<file path="src/rtl/spi_dac_rx.sv">
// spi_dac_rx: SPI mode-0, LSB-first frame receiver with input synchronizers and frame validation.
module spi_dac_rx #(
    parameter int FRAME_BITS  = 16,
    parameter int SYNC_STAGES = 2
) (
    input  logic        clk,
    input  logic        rst,
    input  logic        n_CS,
    input  logic        SCK,
    input  logic        SDI,
    output logic [15:0] rx_word,
    output logic [3:0]  rx_cfg,
    output logic [7:0]  rx_data,
    output logic        rx_valid,
    output logic        rx_err,
    output logic        busy
);
    localparam int SW = FRAME_BITS > 16 ? FRAME_BITS : 16;
    localparam int CW = $clog2(FRAME_BITS + 1);
    localparam logic [CW-1:0] FB = CW'(FRAME_BITS);
    typedef enum logic [1:0] {IDLE, SHIFT, ABORT} state_t;
    state_t state;
    logic [SYNC_STAGES-1:0] cs_q, sck_q, sdi_q, vld_q;
    logic cs_prev, sck_prev, armed;
    logic [CW-1:0] cnt;
    logic [SW-1:0] sh;
    logic cs_s, sck_s, sdi_s, f_start, f_end, sample;
    assign cs_s    = cs_q[SYNC_STAGES-1];
    assign sck_s   = sck_q[SYNC_STAGES-1];
    assign sdi_s   = sdi_q[SYNC_STAGES-1];
    // armed only once a genuine high n_CS has been seen, so a low n_CS at reset release starts nothing
    assign f_start = armed & cs_prev & ~cs_s;
    assign f_end   = ~cs_prev & cs_s;
    assign sample  = ~sck_prev & sck_s;
    assign rx_cfg  = rx_word[3:0];
    assign rx_data = rx_word[11:4];
    assign busy    = state == SHIFT;
    always_ff @(posedge clk or negedge rst) begin
        if (!rst) begin
            cs_q     <= '1;
            sck_q    <= '0;
            sdi_q    <= '0;
            vld_q    <= '0;
            cs_prev  <= 1'b1;
            sck_prev <= 1'b0;
            armed    <= 1'b0;
        end else begin
            cs_q     <= {cs_q[SYNC_STAGES-2:0], n_CS};
            sck_q    <= {sck_q[SYNC_STAGES-2:0], SCK};
            sdi_q    <= {sdi_q[SYNC_STAGES-2:0], SDI};
            vld_q    <= {vld_q[SYNC_STAGES-2:0], 1'b1};
            cs_prev  <= cs_s;
            sck_prev <= sck_s;
            armed    <= armed | (vld_q[SYNC_STAGES-1] & cs_s);
        end
    end
    always_ff @(posedge clk or negedge rst) begin
        if (!rst) begin
            state    <= IDLE;
            cnt      <= '0;
            sh       <= '0;
            rx_word  <= '0;
            rx_valid <= 1'b0;
            rx_err   <= 1'b0;
        end else begin
            rx_valid <= 1'b0;
            rx_err   <= 1'b0;
            case (state)
                IDLE: if (f_start) begin
                    state <= SHIFT;
                    cnt   <= '0;
                    sh    <= '0;
                end
                SHIFT: if (f_end) begin
                    state <= IDLE;
                    if (cnt == FB && sh[15:12] == 4'b0000) begin
                        rx_word  <= sh[15:0];
                        rx_valid <= 1'b1;
                    end else rx_err <= 1'b1;
                end else if (sample) begin
                    if (cnt < FB) begin
                        sh  <= sh | (SW'(sdi_s) << cnt);
                        cnt <= cnt + CW'(1);
                    end else state <= ABORT;
                end
                ABORT: if (f_end) begin
                    state  <= IDLE;
                    rx_err <= 1'b1;
                end
                default: state <= IDLE;
            endcase
        end
    end
endmodule
</file>
<file path="config.mk">
export PLATFORM = ihp-sg13g2
export DESIGN_NAME = spi_dac_rx
export DESIGN_NICKNAME = d
export VERILOG_FILES = /design/src/rtl/spi_dac_rx.sv
export SDC_FILE = /design/constraint.sdc
export NUM_CORES = 1
export LEC_CHECK = 0
export BUFFER_PORTS_ARGS = -buffer_cell sg13g2_buf_2
export CELL_PAD_IN_SITES_DETAIL_PLACEMENT = 1
export CELL_PAD_IN_SITES_GLOBAL_PLACEMENT = 1
export CORE_UTILIZATION = 49
export DETAILED_ROUTE_END_ITERATION = 12
export PLACE_DENSITY_LB_ADDON = 0.15
export SLEW_MARGIN = 25
export SYNTH_ARGS = -nofsm -noshare
export SYNTH_HDL_FRONTEND = slang
export SYNTH_SLANG_ARGS = --single-unit
</file>
<file path="constraint.sdc">
create_clock -name clk -period 3.35 [get_ports clk]
set_clock_uncertainty 0.15 [all_clocks]
set_input_delay 0.5025 -clock clk [delete_from_list [all_inputs] [get_ports clk]]
set_output_delay 0.5025 -clock clk [all_outputs]
set_load 0.01 [all_outputs]
</file>
<file path="ihp-sg13g2_excerpts/config.mk">
# From ihp-sg13g2/config.mk (excerpt)
# A value set with ?= is a default, which the design's own settings replace.
export DONT_USE_CELLS += \
sg13g2_lgcp_1 \
sg13g2_sighold \
sg13g2_slgcp_1 \
sg13g2_dfrbp_2
export CORE_MARGIN ?= 17.5
export PLACE_DENSITY ?= 0.65
export MIN_ROUTING_LAYER    ?= Metal2
export MAX_ROUTING_LAYER    ?= Metal5
</file>
<file path="ihp-sg13g2_excerpts/tech.lef">
# From ihp-sg13g2/lef/sg13g2_tech.lef (excerpt)
LAYER Metal1
  TYPE ROUTING ;
  DIRECTION HORIZONTAL ;
  PITCH 0.42 ;
  WIDTH 0.16 ;
END Metal1
LAYER Metal2
  TYPE ROUTING ;
  DIRECTION VERTICAL ;
  PITCH 0.48 ;
  WIDTH 0.20 ;
END Metal2
LAYER Metal3
  TYPE ROUTING ;
  DIRECTION HORIZONTAL ;
  PITCH 0.42 ;
  WIDTH 0.20 ;
END Metal3
LAYER Metal4
  TYPE ROUTING ;
  DIRECTION VERTICAL ;
  PITCH 0.48 ;
  WIDTH 0.20 ;
END Metal4
LAYER Metal5
  TYPE ROUTING ;
  DIRECTION HORIZONTAL ;
  PITCH 0.42 ;
  WIDTH 0.20 ;
END Metal5
# From ihp-sg13g2/lef/sg13g2_stdcell.lef (excerpt)
SITE CoreSite
  CLASS CORE ;
  SIZE 0.48 BY 3.78 ;
END CoreSite
</file>
<file path="ihp-sg13g2_excerpts/setRC.tcl">
# From ihp-sg13g2/setRC.tcl (excerpt)
# kohm/um and pF/um, for estimates until the routed wires are extracted.
set_layer_rc -layer Metal2 -resistance 2.53519E-03 -capacitance 1.69121E-04
set_layer_rc -layer Metal3 -resistance 1.54329E-03 -capacitance 1.82832E-04
set_layer_rc -layer Metal4 -resistance 6.31424E-04 -capacitance 1.66454E-04
set_layer_rc -layer Metal5 -resistance 6.84051E-04 -capacitance 8.57431E-05
set_wire_rc -signal -resistance 2.07259E-03 -capacitance 1.73072E-04
set_wire_rc -clock -resistance 2.48603E-03 -capacitance 1.44812E-04
</file>
<file path="ihp-sg13g2_excerpts/cells.lib">
/* An excerpt, not the whole library; the values are those that the flow read. It holds, for a
   selection of cell families, the type with the most total area after synthesis of run 1. It also
   covers part of the worst setup path after layout of run 1. Some of that path's arcs have their
   delay table, with only the index points near the path's slews and loads. Everything else is left
   out. */
/* ihp-sg13g2/lib/sg13g2_stdcell_typ_1p20V_25C.lib */
library (sg13g2_stdcell_typ_1p20V_25C) {
  delay_model : table_lookup;
  capacitive_load_unit (1,pf);
  leakage_power_unit : "1pW";
  time_unit : "1ns";
  voltage_unit : "1V";
  nom_temperature : 25;
  nom_voltage : 1.2;
  operating_conditions (sg13g2_stdcell_typ_1p20V_25C) {
    process : 1;
    temperature : 25;
    voltage : 1.2;
  }
  lu_table_template (TIMING_DELAY_7x7ds1) {
    variable_1 : input_net_transition;
    variable_2 : total_output_net_capacitance;
  }
  cell (sg13g2_buf_2) {
    area : 9.072;
    pin (X) {
      direction : "output";
      function : "A";
      timing () {
        related_pin : "A";
        timing_sense : positive_unate;
        timing_type : combinational;
        cell_rise (TIMING_DELAY_7x7ds1) {
          index_1 ("0.0966, 0.174");
          index_2 ("0.001, 0.0468");
          values ( \
            "0.0935084, 0.164723", \
            "0.117733, 0.190429" \
          );
        }
      }
    }
    pin (A) {
      direction : "input";
      capacitance : 0.00261926;
    }
  }
  cell (sg13g2_dfrbpq_1) {
    area : 48.9888;
    cell_leakage_power : 510.516;
    pin (Q) {
      direction : "output";
      function : "IQ";
      timing () {
        related_pin : "CLK";
        timing_sense : non_unate;
        timing_type : rising_edge;
        cell_fall (TIMING_DELAY_7x7ds1) {
          index_1 ("0.0186, 0.0966");
          index_2 ("0.0234, 0.039, 0.0648");
          values ( \
            "0.209118, 0.243731, 0.300859", \
            "0.246853, 0.281603, 0.338701" \
          );
        }
      }
    }
    pin (CLK) {
      direction : "input";
      capacitance : 0.00276968;
    }
    pin (D) {
      direction : "input";
      capacitance : 0.00141962;
    }
    pin (RESET_B) {
      direction : "input";
      capacitance : 0.00508666;
    }
    ff (IQ,IQN) {
      clear : "RESET_B'";
      clocked_on : "CLK";
      next_state : "D";
    }
  }
  cell (sg13g2_inv_1) {
    area : 5.4432;
    pin (Y) {
      direction : "output";
      function : "!(A)";
      timing () {
        related_pin : "A";
        timing_sense : negative_unate;
        timing_type : combinational;
        cell_rise (TIMING_DELAY_7x7ds1) {
          index_1 ("0.0966, 0.174");
          index_2 ("0.001, 0.0234, 0.039");
          values ( \
            "0.0398334, 0.127379, 0.172342", \
            "0.0494593, 0.16103, 0.211237" \
          );
        }
      }
    }
    pin (A) {
      direction : "input";
      capacitance : 0.00286745;
    }
  }
  cell (sg13g2_mux2_2) {
    area : 19.9584;
    cell_leakage_power : 309.292;
    pin (X) {
      direction : "output";
      function : "(!S*A0)+(S*A1)";
    }
    pin (A0) {
      direction : "input";
      capacitance : 0.00277208;
    }
    pin (A1) {
      direction : "input";
      capacitance : 0.00287527;
    }
    pin (S) {
      direction : "input";
      capacitance : 0.00504218;
    }
  }
  cell (sg13g2_nand2_1) {
    area : 7.2576;
    cell_leakage_power : 81.2456;
    pin (Y) {
      direction : "output";
      function : "!(A*B)";
    }
    pin (A) {
      direction : "input";
      capacitance : 0.00288593;
    }
    pin (B) {
      direction : "input";
      capacitance : 0.00297812;
    }
  }
  cell (sg13g2_nand2b_1) {
    area : 9.072;
    pin (Y) {
      direction : "output";
      function : "!(!A_N*B)";
      timing () {
        related_pin : "A_N";
        timing_sense : positive_unate;
        timing_type : combinational;
        cell_fall (TIMING_DELAY_7x7ds1) {
          index_1 ("0.0966, 0.174, 0.3294");
          index_2 ("0.001, 0.0234");
          values ( \
            "0.0948581, 0.191487", \
            "0.11484, 0.211766", \
            "0.142651, 0.240671" \
          );
        }
      }
    }
    pin (A_N) {
      direction : "input";
      capacitance : 0.00224218;
    }
    pin (B) {
      direction : "input";
      capacitance : 0.00302537;
    }
  }
  cell (sg13g2_o21ai_1) {
    area : 9.072;
    cell_leakage_power : 126.64;
    pin (Y) {
      direction : "output";
      function : "!((A1+A2)*B1)";
    }
    pin (A1) {
      direction : "input";
      capacitance : 0.00337155;
    }
    pin (A2) {
      direction : "input";
      capacitance : 0.0033406;
    }
    pin (B1) {
      direction : "input";
      capacitance : 0.00320963;
    }
  }
}
</file>
-- The excerpt's cells in the synthesized netlist of run 1
- instances and area (cell type ; number ; area of all instances (um^2)):
    dfrbpq_1 ; 52 ; 2547.4
    o21ai_1 ; 21 ; 190.5
    nand2_1 ; 22 ; 159.7
    mux2_2 ; 7 ; 139.7
    inv_1 ; 10 ; 54.4
    nand2b_1 ; 5 ; 45.4
    buf_2 ; 1 ; 9.1
    types not in the excerpt (19) ; 72 ; 769.3
    total ; 190 ; 3915.4

-- Slew, load and delay along the final worst setup path of run 1
With extracted wires. A load is pins plus wire; the timer also models wire resistance, so a delay can differ from the table's value at that load.
- path type: flip-flop to output port
- launch clock arrival: 0.2302 ns
- arc by arc (cell type ; arc ; edges ; input wire delay (ns) ; input transition (ns) ; fanout ; load (pF) ; cell delay (ns)):
    dfrbpq_1 ; CLK -> Q ; rise -> fall ; 0.0000 ; 0.0462 ; 8 ; 0.0396 ; 0.2578
    nand2b_1 ; A_N -> Y ; fall -> fall ; 0.0007 ; 0.1263 ; 4 ; 0.0171 ; 0.1718
    inv_1 ; A -> Y ; fall -> rise ; 0.0000 ; 0.1187 ; 5 ; 0.0233 ; 0.1364
    buf_2 ; A -> X ; rise -> rise ; 0.0002 ; 0.1126 ; 1 ; 0.0119 ; 0.1155
- arrival time: 0.9128 ns
- data required time: 2.6975 ns
- path slack: 1.7847 ns

==> results of run 1 <==
registers in the layout, indices dropped and copies added (netlist names), 2 cells and up:
register  flops
rx_word      16
sh           16
cnt           5
cs_q          2
sck_q         2
sdi_q         2
state         2
vld_q         2
kinds of logic after synthesis:
family                 Yosys count
other                            1
buffers and inverters           29
DFF                             52
muxes                           13
AOI/OAI and AO/OA               28
and+or+nand+nor                 67
critical path, cell delays in order, from the launching register on:
cell	delay (ns)
dfrbpq_1	0.26
nand2b_1	0.17
inv_1	0.14
buf_2	0.12
cell usage after synthesis (all sizes together) (5+ instances only):
cell type | n | share of area, %
a21oi | 5 | 1.2
mux2 | 13 | 6.3
nor2b | 5 | 1.2
buf | 19 | 5.0
inv | 10 | 1.4
nand2 | 22 | 4.1
nand2b | 5 | 1.2
nor2 | 5 | 0.93
nand4 | 5 | 1.4
o21ai | 21 | 4.9
dfrbpq | 52 | 65
and2 | 6 | 1.4
nand3 | 5 | 1.2
how the worst max path moves through the flow:
stage / start / to / slack (ns) / cells past startpoint
finish: state[1]$_DFFE_PN0P_ / busy / 1.78 / 3
global route: state[1]$_DFFE_PN0P_ / busy / 1.69 / 3
CTS: state[1]$_DFFE_PN0P_ / busy / 1.77 / 3
detailed placement: rst / rx_word[6]$_DFFE_PN0P_ / 1.72 / 4
global placement: rst / rx_word[6]$_DFFE_PN0P_ / 1.77 / 4
floorplan: cnt[2]$_DFFE_PN0P_ / rx_word[10]$_DFFE_PN0P_ / 2.17 / 6
metal layers:
metal   GRT usage, %  wire length [µm]
Metal2          16.4              3590
Metal3          8.62              2670
Metal4             0                43
Metal5             0                 0
final cells by class:
cell class / count / area share, %
clock buffer: 9 / 3.05
clock inverter: 4 / 0.508
sequential: 52 / 59.4
timing repair buffer: 48 / 9.61
inverter: 10 / 1.27
tie: 1 / 0.169
multi-input combinational: 108 / 26.0
power by group:
part           switching (mW)  total (mW)  internal (mW)
Combinational          0.0597      0.0877         0.0280
Clock                   0.126       0.229          0.102
Sequential             0.0196       0.897          0.877
Total                   0.206        1.21           1.01
==> results.cfg, run 1 <==
[floorplanning]
die_h_um = 124
chipWidth_um = 124
ioPinCount = 36
coreArea_um2 = 7720
tapCellCount = 0
initial_core_util_pct = 50.7
row_count = 23
die_area_um2 = 15500

[cells_and_area]
nFillCells = 487
stdcell_count = 232
fin_nets = 235
post-route-cell-area_um2 = 4290
layout_commonest_cell = dfrbpq_1
mostFrequentLayoutCells = 52 x dfrbpq_1, 35 x buf_2, 22 x nand2_1
drive_gt1_share_pct = 22.4
final_util_pct = 55.5
register_area_um2 = 2550
area_delta_synth_final_pct = 9.45
multi_input_area_um2 = 1110
num_antenna_cells = 0

[clocking]
clk_pin_slew_ns = 0.05
cts_tree = done
h-tree-depth = 3
root_buffer = buf_4
cts.sinks = 52
cts_buffers = 9
clkLatencyLatePin_ns = 0.23
postCtsSetupBuffers = 0
ctsHoldBuffers = 0
cts.repair.resized = 0
clockBufferDepth = 2

[routing]
viasPerCell = 6.13
routedWlPerCell_um = 27.1
wl_um = 6290
firstDrtPassIters = 4
ant_nets = 0
drc = 0
route.vias.total = 1421
first_iter_violations = 82

[place]
placedCellCount = 219
io_buffers = 35
placed_cell_area_um2 = 4130
dp_slack_ns = 1.72
dp_hpwl_um = 5060
place.gp.congestion = 0.486

[sta]
rsz0062_at_grt = no
post-route-period-util_pct = 46.7
finalHoldViolations = 0
tightest_slew_ns = 0.392
fin_hold_ws_ns = 0.0474
setup_ws_ns = 1.78
fin_crit_ns = 1.57
slew_headroom_pct = 84.4
tns_ns = 0
slew_violations = 0
drv_fanout = 0
clock.fmax_mhz = 639
setup_viol = 0

[yosys]
synth_cells = 190
synth_comb_area_leader = simple AND/OR/NAND/NOR gates
ys.flop_type = dfrbpq_1
synth_warnings = 1
syn_nets = 195
synth-simple-area-share_pct = 15.4
synth_seq_area_share_pct = 65.1
synth.cell_area_um2 = 3920
synth_xor_area_share_pct = 0
post_synth.cell_area_avg_um2 = 20.6
synthMuxAreaShare_pct = 6.35
synth_compound_area_share_pct = 6.63
synth_seq_cells = 52
synthDistinctLibCells = 26

[worst_setup_path]
end_kind = output pin
worstPathArrival_ns = 0.91
worstPathMaxFanout = 8
rrSetupSlack_ns = 1.87
worstSetupPathType = reg -> out
worstSetupStartpointType = flip-flop
r2r-end = sh[11]$_DFFE_PN0P_
reg2regPathDepth = 4
worstPathRequired_ns = 2.70
timing.rr.start = state[0]$_DFFE_PN0P_

[worst_hold_path]
hold-path-endpoint = vld_q[1]$_DFF_PN0_
min_path_cells = 0
holdCritStartpoint = vld_q[0]$_DFF_PN0_
hp-class = reg -> reg

[global_route]
grt_pass1_vias = 1519
grt_pass1_wl_um = 10200
antenna_found_initial = 0
grt_max_degree = 9
grt_use_total_pct = 6.00
grt.overflow.total = 0

[pwr]
irDropWorstVdd_mv = 1.09
power_leakage_nw = 216
p_per_area_nw_per_um2 = 283
finalPower_mw = 1.21

[run]
cap_viol_max_count = 0

[outcome]
status = finished clean
Note: power is estimated with default switching activity, not from simulation.
==> inputs of run 2 (changes only) <==
CORE_UTILIZATION = 46   (was 49)
clock period = 1.55 ns   (was 3.35 ns; I/O delays follow)
==> run 2 against run 1 <==
Net effect: via count rose by 3.1%; die area up 4.7%; core utilization down 2.9 points; final area rose by 2.1%; clock power up 120%; hold slack better by 0.0010 ns; non-clock buffer count is 7 higher; critical path type is now reg -> reg.
==> results.cfg, run 2 (synthesis gave the netlist of run 1 again) <==
[worst_setup_path]
worstSetupStartpointType = flip-flop
worstSetupPathType = reg -> reg
worstPathArrival_ns = 1.33
worstPathMaxFanout = 8
cp_num_cells = 5
reg2regPathDepth = 5
path_delay_family = simple AND/OR/NAND/NOR gates
path_cells = nor3_2 -> nand4_1 -> or3_1 -> buf_2 -> mux2_2
max_stage_delay_ns = 0.27
end_kind = flip-flop
worstPathRequired_ns = 1.51
critPathSlowestCell = or3_1
cp_num_buf_inv = 1

[outcome]
status = finished clean

[cells_and_area]
post-route-cell-area_um2 = 4370
num_antenna_cells = 0
area_delta_synth_final_pct = 11.7
mostFrequentLayoutCells = 52 x dfrbpq_1, 37 x buf_2, 22 x nand2_1
layout_commonest_cell = dfrbpq_1
largestRegisters = rx_word x16, sh x16, cnt x5
drive_gt1_share_pct = 23.0
fin_nets = 242

[clocking]
clkLatencyLatePin_ns = 0.22
clockBufferDepth = 2
cts.sinks = 52
root_buffer = buf_4
clk_pin_slew_ns = 0.05
cts_buffers = 9
h-tree-depth = 3
cts_tree = done

[global_route]
grt_pass1_vias = 1552
antenna_found_initial = 0
grt.overflow.total = 0
grt_pass1_wl_um = 10400
grt_max_degree = 9
grt_use_total_pct = 5.87

[sta]
tightest_slew_ns = 0.269
setup_viol = 0
drv_fanout = 0
post-route-period-util_pct = 88.8
fin_crit_ns = 1.38
tns_ns = 0
slew_violations = 0
rsz0062_at_grt = no
slew_headroom_pct = 89.3
clock.fmax_mhz = 727
finalHoldViolations = 0

[place]
io_buffers = 35
place.gp.congestion = 0.464
placed_cell_area_um2 = 4170
dp_hpwl_um = 5180

[pwr]
combPwrFrac_pct = 7.4
power.switching_uw = 445
power_leakage_nw = 249
clock_power_share_pct = 18.8
p_per_area_nw_per_um2 = 601
pwr-share-seq_pct = 73.7
swShare_pct = 16.9
internal-power_mw = 2.18
irDropWorstVdd_mv = 5.58
finalPower_mw = 2.63

[worst_hold_path]
min_path_cells = 0
hp-class = reg -> reg

[routing]
drc = 0
first_iter_violations = 99
route.vias.total = 1465
routedWlPerCell_um = 26.8
firstDrtPassIters = 4
viasPerCell = 6.13
ant_nets = 0
wl_um = 6400

[floorplanning]
tapCellCount = 0
initial_core_util_pct = 47.1
row_count = 24
chipWidth_um = 127
coreArea_um2 = 8320
ioPinCount = 36
die_area_um2 = 16200
die_h_um = 127

[run]
cap_viol_max_count = 0
[run 2: repair_timing]
item                      in CTS  in global routing
setup buffers                  0                  0
hold buffers                   3                  0
resized for setup              0                  0
hold endpoints to repair       3                  0
[run 2: worst register-to-register path, delay by kind of cell (launching register included)]
| family | cells | stage delay, ns |
|---|---|---|
| buf+inv | 1 | 0.16 |
| flops | 1 | 0.23 |
| mux | 1 | 0.16 |
| simple gates | 3 | 0.55 |
[run 2: per-stage QoR]
stage | utilization (%) | setup slack (ns) | hold WS [ns] | cells
4_1_cts | 52.6 | 0.178 | 0.0488 | 239
6_report | 52.6 | 0.174 | 0.0484 | 239
3_3_place_gp | 50.2 | 0.208 | 0.0344 | 223
3_5_place_dp | 50.2 | 0.183 | 0.0350 | 223
2_1_floorplan | - | 0.368 | 0.0336 | 190
5_1_grt | 52.6 | 0.0746 | 0.0538 | 239
[run 2: final timing paths]
| path | from | end | slack [ns] |
|---|---|---|---|
| max reg2reg | cnt[2]$_DFFE_PN0P_ | rx_word[0]$_DFFE_PN0P_ | 0.17 |
| min | vld_q[0]$_DFF_PN0_ | vld_q[1]$_DFF_PN0_ | 0.05 |
| min reg2reg | vld_q[0]$_DFF_PN0_ | vld_q[1]$_DFF_PN0_ | 0.05 |
| max in group asynchronous | rst | rx_word[11]$_DFFE_PN0P_ | 0.74 |
| max | cnt[2]$_DFFE_PN0P_ | rx_word[0]$_DFFE_PN0P_ | 0.17 |
| min in group asynchronous | rst | state[1]$_DFFE_PN0P_ | 0.09 |
[run 2: layout make-up]
| type | count | area (µm²) |
|---|---|---|
| multi-input cells | 108 | 1110 |
| fillers | 538 | 3940 |
| clock buffers | 9 | 131 |
| clock inverters | 4 | 21.8 |
| repair buffers | 55 | 501 |
| tie cells | 1 | 7.26 |
| flip-flops and latches | 52 | 2550 |
| inverters | 10 | 54.4 |
[run 2: power groups by stage]
stage | logic, mW | registers, mW | clock network [mW]
final | 0.196 | 1.94 | 0.496
after global routing | 0.221 | 1.95 | 0.560
after CTS | 0.198 | 1.94 | 0.514
after detailed placement | 0.193 | 1.96 | 0
after global placement | 0.188 | 1.96 | 0
after floorplan | 0.122 | 1.95 | 0
[run 2: metal layers]
| metal | global-route usage [%] | vias up | wire [µm] | share of wire [%] |
|---|---|---|---|---|
| Metal4 | 0 | 0 | 124 | 1.9 |
| Metal1 | - | 769 | - | - |
| Metal5 | 0 | - | 0 | 0 |
| Metal3 | 8.48 | 28 | 2640 | 41 |
| Metal2 | 15.9 | 668 | 3630 | 57 |
==> inputs of run 3 (changes only) <==
GPL_TIMING_DRIVEN = 0   (was default)
==> run 3 against run 2 <==
Net effect: register-to-register slack lost 0.10 ns; core utilization is 2.1 points higher; non-clock buffer count rose by 16; cell count up 6.7%; hold slack improved by 0.0024 ns; final area increased by 3.9%; worst setup slack got worse by 0.10 ns; critical endpoint is now rx_word[11]$_DFFE_PN0P_; highest routed layer unchanged.
==> results.cfg, run 3 (synthesis gave the netlist of run 1 again) <==
[sta]
tightest_slew_ns = 0.258
rsz0062_at_grt = no
clock.fmax_mhz = 678
finalHoldViolations = 0
fin_crit_ns = 1.48
fin_hold_ws_ns = 0.0509
slew_headroom_pct = 89.7
setup_ws_ns = 0.0742
setup_viol = 0
drv_fanout = 0
slew_violations = 0
post-route-period-util_pct = 95.2
tns_ns = 0

[clocking]
root_buffer = buf_4
clk_pin_slew_ns = 0.05
cts_buffers = 9
cts.sinks = 52
h-tree-depth = 3
cts_tree = done
clkLatencyLatePin_ns = 0.24
clockBufferDepth = 2

[pwr]
power.switching_uw = 456
power_leakage_nw = 241
pwr-share-seq_pct = 73.4
clock_power_share_pct = 19.0
internal-power_mw = 2.19
swShare_pct = 17.2
irDropWorstVdd_mv = 2.65
combPwrFrac_pct = 7.6
p_per_area_nw_per_um2 = 582

[cells_and_area]
fin_nets = 258
drive_gt1_share_pct = 23.5
area_delta_synth_final_pct = 16.1
layout_commonest_cell = dfrbpq_1
largestRegisters = rx_word x16, sh x16, cnt x5
final_util_pct = 54.6
mostFrequentLayoutCells = 49 x dfrbpq_1, 38 x buf_2, 28 x buf_1
num_antenna_cells = 0
stdcell_count = 255

[place]
place.gp.congestion = 0.455
dp_hpwl_um = 5100
io_buffers = 35
placedCellCount = 238
dp_slack_ns = 0.00428

[run]
cap_viol_max_count = 0

[worst_setup_path]
path_cells = nor3_2 -> nand4_1 -> or3_1 -> buf_8 -> buf_16 -> buf_2 -> mux2_1
end_kind = flip-flop
max_stage_delay_ns = 0.23
worstSetupPathType = reg -> reg
worstSetupStartpointType = flip-flop
worstPathArrival_ns = 1.44
critPathSlowestCell = dfrbpq_2
worstPathMaxFanout = 8
worstPathRequired_ns = 1.52

[global_route]
grt_use_total_pct = 6.24
grt_pass1_vias = 1685
antenna_found_initial = 0
grt_pass1_wl_um = 10900
grt_max_degree = 9
grt.overflow.total = 0

[floorplanning]
die_h_um = 127
tapCellCount = 0
die_area_um2 = 16200
initial_core_util_pct = 47.1
coreArea_um2 = 8320
chipWidth_um = 127
row_count = 24
ioPinCount = 36

[routing]
metal2_length_um = 3670
first_iter_violations = 71
dr_wl_metal3_um = 2860
wl_um = 6580
viasPerCell = 5.87
routedWlPerCell_um = 25.8
ant_nets = 0
route.vias.total = 1498
drc = 0
firstDrtPassIters = 6
route.metal4.wl_um = 51

[outcome]
status = finished clean

[worst_hold_path]
hp-class = reg -> reg
[run 3: changes by cell type in the layout (fill, tap and decap cells not counted), sizes merged]
cell / before / now
buf: 61 / 77
[run 3: final timing paths]
check | from | end | slack [ns] | depth (start not counted)
hold / removal | sdi_q[0]$_DFF_PN0_ | sdi_q[1]$_DFF_PN0_ | 0.05 | 0
max in group asynchronous | rst | sh[2]$_DFFE_PN0P_ | 0.53 | 4
min in group asynchronous | rst | sh[6]$_DFFE_PN0P_ | 0.23 | 2
hold reg to reg | sdi_q[0]$_DFF_PN0_ | sdi_q[1]$_DFF_PN0_ | 0.05 | 0
setup / recovery | cnt[2]$_DFFE_PN0P_ | rx_word[11]$_DFFE_PN0P_ | 0.07 | 7
setup reg to reg | cnt[2]$_DFFE_PN0P_ | rx_word[11]$_DFFE_PN0P_ | 0.07 | 7
[run 3: layer usage]
layer | up-vias | GRT usage [%] | part of all wire [%]
Metal4 | 0 | 0 | 0.78
Metal3 | 6 | 9.40 | 43
Metal2 | 692 | 16.4 | 56
Metal1 | 800 | - | -
Metal5 | - | 0 | 0
[run 3: power by group through the flow]
stage	clock network (mW)	logic, mW	registers (mW)
after floorplan	0	0.122	1.95
after global routing	0.574	0.229	1.95
after global placement	0	0.180	1.96
after detailed placement	0	0.193	1.96
after CTS	0.522	0.198	1.94
final	0.504	0.201	1.94
[run 3: what timing repair did]
item	CTS	global route
resized for setup	0	5
hold buffers	3	0
setup endpoints to repair	3	9
endpoints found under the hold margin	3	0
pin swaps	1	2
setup buffers	1	0
[run 3: final cells by class]
cell class	instances	area, µm²
Clock buffer	9	131
Sequential cell	52	2550
Tie cell	1	7.26
Timing Repair Buffer	52	472
Multi-Input combinational cell	108	1110
Fill cell	527	3770
Buffer	19	194
Clock inverter	4	21.8
Inverter	10	54.4
[run 3: stage by stage]
stage / instance area (µm²) / power (mW)
global route: 4550 / 2.75
floorplan: 3920 / 2.07
global placement: 4230 / 2.14
detailed placement: 4330 / 2.16
finish: 4550 / 2.65
CTS: 4540 / 2.66
[run 3: critical path, delay by kind of cell, from the launching register on]
family | cells | cell delay (ns)
simple gates | 3 | 0.53
buf+inv | 3 | 0.29
flops | 1 | 0.23
mux | 1 | 0.15
